File: config.mk
export PLATFORM = asap7
export DESIGN_NAME = fetch_ctrl
export DESIGN_NICKNAME = d
export VERILOG_FILES = /design/src/rtl/fetch_ctrl.sv
export SDC_FILE = /design/constraint.sdc
export NUM_CORES = 1
export LEC_CHECK = 0
export BUFFER_PORTS_ARGS = -buffer_cell BUFx3_ASAP7_75t_R
export CORE_MARGIN = 1
export CORE_UTILIZATION = 58
export CORNER = BC
export DETAILED_ROUTE_END_ITERATION = 10
export PLACE_DENSITY = 0.86
export SETUP_SLACK_MARGIN = 10.0
export SLEW_MARGIN = 20
export SYNTH_ARGS = -nofsm -noshare
export SYNTH_HDL_FRONTEND = slang
export SYNTH_SLANG_ARGS = --single-unit
File: constraint.sdc
# times in ps, capacitances in fF
create_clock -name clk -period 215 [get_ports clk]
set_input_delay 21.5 -clock clk [delete_from_list [all_inputs] [get_ports clk]]
set_output_delay 21.5 -clock clk [all_outputs]
set_load 2 [all_outputs]
File: src/rtl/fetch_ctrl.sv
// Fetch sequencer: owns the fetch PC, issues one synchronous instruction-memory read per cycle
// and hands fetched words to decode through a 2-entry valid/ready queue.
module fetch_ctrl #(
  parameter logic [31:0] RESET_PC  = 32'h0000_0000,
  parameter int unsigned NUM_INSTR = 1024
) (
  input  logic        clk,
  input  logic        rst,
  output logic [31:0] imem_addr,
  input  logic [31:0] imem_instr,
  input  logic        redirect_valid,
  input  logic [31:0] redirect_pc,
  output logic        out_valid,
  input  logic        out_ready,
  output logic [31:0] out_instr,
  output logic [31:0] out_pc,
  output logic        fetch_fault,
  output logic [31:0] fault_pc
);

  localparam logic [32:0] PC_LIMIT = 33'(NUM_INSTR) * 33'd4;

  typedef enum logic [1:0] {RUN, STALL, FAULT} state_e;

  state_e      state_q, state_d;
  logic [31:0] pc_q, pc_d;
  logic        pending_q, pending_d;
  logic [31:0] req_pc_q, req_pc_d;
  logic [31:0] instr_q [2];
  logic [31:0] instr_d [2];
  logic [31:0] qpc_q [2];
  logic [31:0] qpc_d [2];
  logic [1:0]  cnt_q, cnt_d;
  logic        fault_q, fault_d;
  logic [31:0] fault_pc_q, fault_pc_d;

  logic        pop;
  logic [1:0]  cnt_pop;
  logic        credit_ok;
  logic        pc_bad;
  logic        redir_bad;

  always_comb begin
    pop       = (cnt_q != 2'd0) && out_ready;
    cnt_pop   = cnt_q - {1'b0, pop};
    credit_ok = ({1'b0, cnt_pop} + {2'b00, pending_q}) <= 3'd1;
    pc_bad    = (pc_q[1:0] != 2'b00) || ({1'b0, pc_q} >= PC_LIMIT);
    redir_bad = (redirect_pc[1:0] != 2'b00) || ({1'b0, redirect_pc} >= PC_LIMIT);

    state_d    = state_q;
    pc_d       = pc_q;
    pending_d  = pending_q;
    req_pc_d   = req_pc_q;
    instr_d    = instr_q;
    qpc_d      = qpc_q;
    fault_d    = fault_q;
    fault_pc_d = fault_pc_q;

    // Pop shifts the tail into the head; the returning word lands in the first free slot.
    if (pop) begin
      instr_d[0] = instr_q[1];
      qpc_d[0]   = qpc_q[1];
    end
    if (pending_q) begin
      instr_d[cnt_pop[0]] = imem_instr;
      qpc_d[cnt_pop[0]]   = req_pc_q;
    end
    cnt_d = cnt_pop + {1'b0, pending_q};

    if (redirect_valid) begin
      cnt_d     = 2'd0;
      pending_d = 1'b0;
      pc_d      = redirect_pc;
      if (redir_bad) begin
        state_d    = FAULT;
        fault_d    = 1'b1;
        fault_pc_d = redirect_pc;
      end else begin
        state_d = RUN;
        fault_d = 1'b0;
      end
    end else if (state_q == FAULT) begin
      pending_d = 1'b0;
    end else if (pc_bad) begin
      // Walking off the end still lets the last legal word drain out of the queue.
      state_d    = FAULT;
      pending_d  = 1'b0;
      fault_d    = 1'b1;
      fault_pc_d = pc_q;
    end else if (credit_ok) begin
      state_d   = RUN;
      pending_d = 1'b1;
      req_pc_d  = pc_q;
      pc_d      = pc_q + 32'd4;
    end else begin
      state_d   = STALL;
      pending_d = 1'b0;
    end
  end

  always_ff @(posedge clk) begin
    if (rst) begin
      state_q    <= RUN;
      pc_q       <= RESET_PC;
      pending_q  <= 1'b0;
      req_pc_q   <= 32'd0;
      instr_q[0] <= 32'd0;
      instr_q[1] <= 32'd0;
      qpc_q[0]   <= 32'd0;
      qpc_q[1]   <= 32'd0;
      cnt_q      <= 2'd0;
      fault_q    <= 1'b0;
      fault_pc_q <= 32'd0;
    end else begin
      state_q    <= state_d;
      pc_q       <= pc_d;
      pending_q  <= pending_d;
      req_pc_q   <= req_pc_d;
      instr_q[0] <= instr_d[0];
      instr_q[1] <= instr_d[1];
      qpc_q[0]   <= qpc_d[0];
      qpc_q[1]   <= qpc_d[1];
      cnt_q      <= cnt_d;
      fault_q    <= fault_d;
      fault_pc_q <= fault_pc_d;
    end
  end

  assign imem_addr   = pc_q;
  assign out_valid   = (cnt_q != 2'd0);
  assign out_instr   = instr_q[0];
  assign out_pc      = qpc_q[0];
  assign fetch_fault = fault_q;
  assign fault_pc    = fault_pc_q;

endmodule

==> results.json, run 1 <==
{
  "wirelength_m2_mm": 1.24,
  "whs_ps": 3.91,
  "reg2reg_to": "out_instr[12]",
  "dp_hpwl_mm": 2.18,
  "htree_levels": 1,
  "layout_commonest_cell": "BUFx3",
  "start_util_pct": 58.8,
  "clockBufferDepth": 3,
  "drtPass1Iterations": 5,
  "drive_gt1_share_pct": 44.0,
  "finClkSkew_ps": 4.97,
  "cpPeakStageDelay_ps": 47,
  "globalplace.congestion": 0.560,
  "area_growth_pct": 23.5,
  "grt_pass1_vias": 12038,
  "place_ws_ps": 10.3,
  "worstPathCellList": "NAND2x2, BUFx6f, NAND2x2, BUFx12f, AND2x2, OR3x1, AOI21x1, BUFx2",
  "cts_made_buffers": 26,
  "min_path_cells": 5,
  "fp.dieW_um": 18.7,
  "fin_setup_tns_ps": 0,
  "synth-seq-cells": 230,
  "die_y_um": 18.7,
  "via_per_inst": 7.08,
  "min_period_over_period_pct": 98.5,
  "synthTopCellsByArea": "DFFHQNx1 (42%), NAND2x1 (7.8%), OA211x2 (7.7%)",
  "drc": 0,
  "antenna_cells": 0,
  "routedWlPerCell_um": 2.15,
  "synth_area_leader_cell": "DFFHQNx1",
  "netlist-cell-type-count": 30,
  "place_area_um2": 174,
  "final_cell_area_um2": 199,
  "clk_latency_ps": 72,
  "ir_drop_mv": 10.1,
  "numClockSinks": 230,
  "cap_violations": 0,
  "status": "complete, no violations",
  "cts_tree": "built",
  "power_density_mw_per_mm2": 16800,
  "netlist_area_um2": 161,
  "postSynthAreaPerCell_um2": 0.122,
  "hold_violations": 0,
  "r2r_slack_ps": 3,
  "grtUsageTotal_pct": 13.0,
  "cp-start-kind": "flip-flop",
  "grt_start_max_net_pins": 71,
  "yosysWarnings": 1,
  "worst_slack_ps": 3.14,
  "core_um2": 274,
  "fin_util_pct": 72.6,
  "synth.top_cell.area_share_pct": 41.6,
  "vias": 12720,
  "drt_first_iter_violations": 356,
  "setup_viol": 0,
  "synth.net_count": 1394,
  "hp-class": "in -> reg",
  "maxSlewViolCount": 0,
  "min-delay-start": "redirect_pc[6]",
  "slew_headroom_pct": 56.4,
  "dieArea_um2": 349,
  "rsz0062_at_grt": "yes",
  "overflow": 0,
  "mostFrequentLayoutCells": "BUFx3 (245), BUFx2 (236), DFFHQNx1 (228), INVx1 (165), NAND2x1 (141)",
  "crit_type": "reg -> reg",
  "min_to": "imem_addr[6]",
  "io_buffer_count": 197,
  "syn_inst": 1326,
  "p_leak_uw": 0.138,
  "r2r-start": "cnt_q[1]",
  "wl_m4_um": 500,
  "grt_first_pass_wirelength_mm": 5.99,
  "routed-wl-m3_mm": 2.00,
  "critPathArrivalTime_ps": 274,
  "worstPathMaxFanout": 36,
  "critPathSlowestCell": "DFFHQNx2",
  "final_nets": 1730,
  "r2r_cells": 8,
  "tightestPinTransition_ps": 139,
  "cp.required_ps": 277,
  "worst_path_most_repeated_cell": "NAND2x2",
  "wirelength_mm": 3.87,
  "rows": 61,
  "fin_crit_ps": 212,
  "clk_pin_slew_ps": 12,
  "seq_area_frac_synth_pct": 41.6,
  "cp-end-kind": "flip-flop",
  "clockRootBuffer": "BUFx4",
  "io_pins": 198,
  "drtAntennaViolNets": 0,
  "fmax_ghz": 4.72
}
-- cells in the mapped netlist (all sizes together) --
| library cell | count |
|---|---|
| OR4 | 6 |
| OR2 | 2 |
| INV | 167 |
| DFFHQN | 230 |
| AND3 | 95 |
| OAI21 | 4 |
| BUF | 189 |
| OA211 | 106 |
| AOI211 | 3 |
| OR3 | 110 |
| AO21 | 26 |
| OR5 | 3 |
| XOR2 | 1 |
| AOI221 | 9 |
| AO32 | 3 |
| AND4 | 13 |
| AO221 | 3 |
| AND2 | 71 |
| AND5 | 3 |
| NOR2 | 60 |
| XNOR2 | 4 |
| OA21 | 5 |
| AOI21 | 68 |
| NAND2 | 145 |
-- per-layer routing --
metal	share of wire (%)	up-vias	global-route usage (%)
M5	3.4	0	2.91
M2	32	6654	27.7
M1	-	4928	-
M7	0	-	0
M6	0	0	0
M3	52	984	28.3
M4	13	154	4.20
-- report_power, final --
group | leakage, µW | internal, µW | switching (µW) | total (µW)
Sequential | 0.0378 | 1650 | 29.0 | 1680
Combinational | 0.0950 | 225 | 207 | 432
Clock | 0.00485 | 662 | 563 | 1220
Total | 0.138 | 2540 | 799 | 3340
-- what timing repair did --
action / 4_1_cts / 5_1_grt
endpoints found under the hold margin: 130 / 0
hold buffers: 230 / 0
setup buffers: 2 / 5
resized for setup: 6 / 20
gates cloned: 1 / 2
pin swaps: 1 / 11
endpoints found under the setup margin: 1 / 61
-- logic make-up after synthesis --
kind of cell | count (synthesis) | share of synthesized area (%)
DFF | 230 | 41.6
buffers and inverters | 356 | 13.4
xor gates and xnor gates | 5 | 0.516
and+or+nand+nor | 508 | 27.9
AOI/OAI and AO/OA | 227 | 16.6
-- state kept, by name, indices dropped and copies added, names as in the netlist --
| signal | cells |
|---|---|
| fault_pc | 32 |
| qpc_q | 32 |
| pending_q | 1 |
| out_instr | 32 |
| cnt_q | 2 |
| instr_q | 32 |
| state_q | 2 |
| fetch_fault | 1 |
| req_pc_q | 32 |
| out_pc | 32 |
| imem_addr | 32 |
-- critical path, delay by kind of cell, from the launching register on --
kind                   cells  cell delay, ps
buffers and inverters      3              50
and+or+nand+nor            4              74
DFF                        1              47
AOI/OAI and AO/OA          1               9
-- through the flow --
step | std cells | total power (µW)
3_3_place_gp | 1516 | 2070
4_1_cts | 1789 | 3320
5_1_grt | 1796 | 3400
3_5_place_dp | 1516 | 2070
6_report | 1796 | 3340
2_1_floorplan | 1326 | 1950
-- area by class of cell --
type,instances,area (µm²)
Inverter,167,7.33
Clock buffer,39,5.76
Sequential cell,230,67.1
Timing Repair Buffer,497,42.1
Multi-Input combinational cell,740,73.0
Tap cell,122,3.56
Fill cell,1150,74.9
Clock inverter,1,0.0729
-- worst max path at each step --
stage,start,endpoint,cells after the start
2_1_floorplan,cnt_q[0],cnt_q[0],7
3_3_place_gp,redirect_pc[22],fault_pc[7],7
3_5_place_dp,imem_addr[12],req_pc_q[6],6
4_1_cts,imem_addr[12],fault_pc[7],6
5_1_grt,cnt_q[0],out_instr[15],8
6_report,cnt_q[1],out_instr[12],8
(Power assumes the default switching activity.)
==> run 2, diff against run 1 <==
--- a/config.mk
+++ b/config.mk
@@ -11,7 +11,6 @@
 export CORNER = BC
 export DETAILED_ROUTE_END_ITERATION = 10
 export PLACE_DENSITY = 0.86
-export SETUP_SLACK_MARGIN = 10.0
 export SLEW_MARGIN = 20
 export SYNTH_ARGS = -nofsm -noshare
 export SYNTH_HDL_FRONTEND = slang
==> results.json, run 2 (synthesis results as in run 1) <==
{
  "cp.buffers_inverters": 3,
  "clk_latency_ps": 73,
  "numClockSinks": 230,
  "io_pins": 198,
  "routedWlPerCell_um": 2.12,
  "rows": 61,
  "rsz0062_at_grt": "no",
  "drc": 0,
  "fin_setup_tns_ps": 0,
  "fin_crit_ps": 215,
  "drtPass1Iterations": 4,
  "clockBufferDepth": 3,
  "grt_start_max_net_pins": 71,
  "cts_made_buffers": 26,
  "critPathArrivalTime_ps": 277,
  "crit_type": "reg -> reg",
  "start_util_pct": 58.8,
  "critPathSlowestCell": "DFFHQNx2",
  "core_um2": 274,
  "wirelength_mm": 3.83,
  "place_ws_ps": 10.3,
  "clk_pin_slew_ps": 12,
  "slew_headroom_pct": 51.1,
  "p_int_uw": 2540,
  "cp-end-kind": "flip-flop",
  "finClkSkew_ps": 5.00,
  "nFillCells": 1160,
  "drive_gt1_share_pct": 44.3,
  "io_buffer_count": 197,
  "switching_share_pct": 23.9,
  "p_leak_uw": 0.136,
  "die_y_um": 18.7,
  "layout_commonest_cell": "BUFx2",
  "worst_slack_ps": 0.443,
  "net-switching-power_uw": 799,
  "fp.dieW_um": 18.7,
  "cpPeakStageDelay_ps": 47,
  "setup_viol": 0,
  "dp_hpwl_mm": 2.18,
  "worstPathMaxFanout": 29,
  "globalplace.congestion": 0.560,
  "final_nets": 1741,
  "drt_first_iter_violations": 359,
  "grt_pass1_vias": 12108,
  "grt_first_pass_wirelength_mm": 6.03,
  "min_period_over_period_pct": 99.8,
  "cts_tree": "built",
  "min-delay-start": "redirect_pc[6]",
  "fmax_ghz": 4.66,
  "cp_top_family": "buffers and inverters",
  "area_growth_pct": 23.2,
  "power_density_mw_per_mm2": 16800,
  "cp-start-kind": "flip-flop",
  "hold_violations": 0,
  "via_per_inst": 7.09,
  "r2r-start": "cnt_q[1]",
  "hp-class": "in -> reg",
  "mostFrequentLayoutCells": "BUFx2 (252), BUFx3 (246), DFFHQNx1 (228), INVx1 (165), NAND2x1 (141)",
  "clockRootBuffer": "BUFx4",
  "grtUsageTotal_pct": 13.1,
  "p_clk_share_pct": 36.7,
  "dieArea_um2": 349,
  "antenna_cells": 0,
  "power_frac_seq_pct": 50.4,
  "vias": 12816,
  "maxSlewViolCount": 0,
  "status": "complete, no violations",
  "ir_drop_mv": 10.3,
  "cp-startpoint": "cnt_q[1]",
  "htree_levels": 1,
  "cap_violations": 0,
  "cp.required_ps": 278,
  "combinationalPowerShare_pct": 12.8,
  "tightestPinTransition_ps": 156,
  "overflow": 0,
  "worstPathCellList": "BUFx3, OAI21x1, NOR2x2, BUFx6f, OR3x1, AOI21x1, BUFx2",
  "drtAntennaViolNets": 0
}
==> run 2: cell count changes in the layout (fill, tap and decap cells not counted), sizes merged <==
cell  previous run  this run
BUF            536       547
==> run 2: final timing paths <==
| check | to | slack, ps | depth (start not counted) |
|---|---|---|---|
| worst max-delay path | out_instr[17] | 0.4 | 7 |
| worst max register to register | out_instr[17] | 0.4 | 7 |
| worst min-delay path | imem_addr[6] | 4 | 5 |
| worst min register to register | req_pc_q[15] | 40 | 1 |
==> run 2: area by class of cell <==
| type | count | area (µm²) | area share [%] |
|---|---|---|---|
| Multi-Input combinational cell | 740 | 72.7 | 36.6 |
| Sequential cell | 230 | 67.1 | 33.8 |
| Timing Repair Buffer | 508 | 42.0 | 21.1 |
| Inverter | 167 | 7.33 | 3.69 |
| Clock buffer | 39 | 5.76 | 2.90 |
| Tap cell | 122 | 3.56 | 1.79 |
| Clock inverter | 1 | 0.0729 | 0.0367 |
==> run 2: metal layers <==
layer	up-vias	track usage [%]	wire length, µm
M7	-	0	0
M3	1039	28.5	1950
M1	4951	-	-
M5	0	3.08	137
M6	0	0	0
M2	6673	27.8	1230
M4	153	4.19	501
==> run 2: tightest hold or removal path, delay by kind of cell <==
| kind | cells | cell delay (ps) |
|---|---|---|
| AO/OA/AOI/OAI | 2 | 29 |
| buffers and inverters | 3 | 36 |
==> run 2: power groups by stage <==
stage | clock network, µW | logic, µW | registers, µW
after floorplan | 0 | 215 | 1730
after global placement | 0 | 338 | 1730
after detailed placement | 0 | 339 | 1730
after CTS | 1220 | 419 | 1680
after global routing | 1270 | 443 | 1680
final | 1230 | 429 | 1680
==> run 2: what timing repair did <==
action | CTS | global route
gates resized for setup | 6 | 0
pin swaps | 0 | 2
endpoints found under the hold margin | 130 | 0
endpoints found under the setup margin | 1 | 6
gates cloned | 1 | 0
setup buffers | 1 | 3
hold buffers | 246 | 0
==> run 2: stage by stage <==
stage          cell area, µm²  hold WS, ps  std cells  utilization (%)  total power [µW]
2_1_floorplan             161         26.7       1326                -              1950
3_3_place_gp              174         39.2       1516             63.5              2070
3_5_place_dp              174         39.2       1516             63.5              2070
4_1_cts                   198         1.15       1804             72.4              3320
5_1_grt                   199        0.939       1807             72.5              3400
6_report                  199         4.04       1807             72.5              3340
==> run 3, diff against run 2 <==
==> constraint.sdc (replaced) <==
# times in ps, capacitances in fF
create_clock -name clk -period 210 [get_ports clk]
set_input_delay 21 -clock clk [delete_from_list [all_inputs] [get_ports clk]]
set_output_delay 21 -clock clk [all_outputs]
set_load 2 [all_outputs]
==> results.json, run 3 (synthesis results as in run 1) <==
{
  "area_growth_pct": 24.7,
  "whs_ps": 2.77,
  "clockBufferDepth": 3,
  "vias": 12894,
  "drtAntennaViolNets": 0,
  "finClkSkew_ps": 5.69,
  "register_area_um2": 67.1,
  "slew_headroom_pct": 50.8,
  "layout_commonest_cell": "BUFx3",
  "routedWlPerCell_um": 2.10,
  "overflow": 0,
  "rsz0062_at_grt": "no",
  "switching_share_pct": 23.7,
  "hp-class": "in -> reg",
  "cts_tree": "built",
  "maxSlewViolCount": 0,
  "combinationalPowerShare_pct": 12.5,
  "worst_slack_ps": 4.32,
  "via_per_inst": 7.10,
  "io_pins": 198,
  "hold_violations": 0,
  "cts_made_buffers": 26,
  "grt_pass1_vias": 12132,
  "cp.required_ps": 273,
  "power_frac_seq_pct": 48.3,
  "rows": 61,
  "clk_pin_slew_ps": 15,
  "antenna_cells": 0,
  "place_ws_ps": 6.17,
  "mostFrequentLayoutCells": "BUFx3 (249), BUFx2 (242), DFFHQNx1 (228), INVx1 (165), NAND2x1 (141)",
  "drt_first_iter_violations": 371,
  "wirelength_mm": 3.81,
  "tightestPinTransition_ps": 157,
  "r2r_slack_ps": 4,
  "fmax_ghz": 4.86,
  "grt_start_max_net_pins": 62,
  "setup_viol": 0,
  "fin_setup_tns_ps": 0,
  "start_util_pct": 58.8,
  "net-switching-power_uw": 845,
  "p_int_uw": 2720,
  "p_leak_uw": 0.140,
  "min_period_over_period_pct": 97.9,
  "multi_input_area_um2": 72.8,
  "critPathArrivalTime_ps": 269,
  "clockRootBuffer": "BUFx4",
  "cp-end-kind": "flip-flop",
  "drc": 0,
  "dieArea_um2": 349,
  "drtPass1Iterations": 4,
  "globalplace.congestion": 0.576,
  "clk_latency_ps": 72,
  "crit_type": "reg -> reg",
  "dp_hpwl_mm": 2.23,
  "drive_gt1_share_pct": 44.6,
  "p_clk_share_pct": 39.3,
  "grtUsageTotal_pct": 12.9,
  "die_y_um": 18.7,
  "ir_drop_mv": 11.9,
  "nFillCells": 1138,
  "worstPathMaxFanout": 60,
  "fp.dieW_um": 18.7,
  "core_um2": 274,
  "io_buffer_count": 197,
  "power_density_mw_per_mm2": 17700,
  "grt_first_pass_wirelength_mm": 5.99,
  "cap_violations": 0,
  "status": "complete, no violations",
  "numClockSinks": 230,
  "fin_crit_ps": 206,
  "htree_levels": 1,
  "final_nets": 1743,
  "cp-start-kind": "flip-flop"
}
run 3: changes by cell type in the layout (fill, tap and decap cells not counted), sizes merged:
cell,delta
BUF,+8
CKINVDC,+1
run 3: path summary, 6_finish.rpt:
kind | from | endpoint | depth (start not counted)
setup / recovery | cnt_q[1] | qpc_q[4] | 7
hold / removal | rst | fault_pc[28] | 4
setup reg to reg | cnt_q[1] | qpc_q[4] | 7
hold reg to reg | req_pc_q[31] | req_pc_q[31] | 1
run 3: cell type report:
class | count | share of cell area [%]
inverter | 167 | 3.65
timing repair buffer | 510 | 21.4
clock inverter | 2 | 0.196
tap | 122 | 1.77
sequential | 230 | 33.4
clock buffer | 45 | 3.35
multi-input combinational | 740 | 36.2
run 3: power by group through the flow:
stage | clock network (µW) | logic (µW) | registers (µW)
detailed placement | 0 | 352 | 1770
global placement | 0 | 351 | 1770
global route | 1450 | 458 | 1720
floorplan | 0 | 220 | 1770
finish | 1400 | 444 | 1720
CTS | 1400 | 434 | 1720
run 3: routing by layer:
layer / GRT usage, % / routed length [µm]
M7: 0 / 0
M4: 3.61 / 457
M6: 0 / 0
M3: 28.9 / 2000
M2: 27.3 / 1230
M5: 2.86 / 124
run 3: worst max-delay path: stages (launching register included):
cell      delay (ps)
DFFHQNx2          47
BUFx3             19
OAI21x1           19
BUFx3             19
NAND2x2            9
BUFx24            23
NAND2x1           17
OA211x2           21
run 3: stage by stage:
step	utilization, %	total power (µW)	area, µm²	instances
floorplan	-	1990	161	1326
global placement	64.0	2120	175	1523
detailed placement	64.0	2120	175	1523
CTS	73.1	3550	200	1809
global route	73.4	3620	201	1816
finish	73.4	3570	201	1816
run 3: timing repair:
| action | CTS | global route |
|---|---|---|
| setup endpoints to repair | 1 | 18 |
| hold buffers | 236 | 1 |
| hold endpoints to repair | 130 | 1 |
| gates resized for setup | 6 | 6 |
| cloned | 1 | 3 |
| setup buffers | 2 | 3 |
| pin swaps | 1 | 3 |
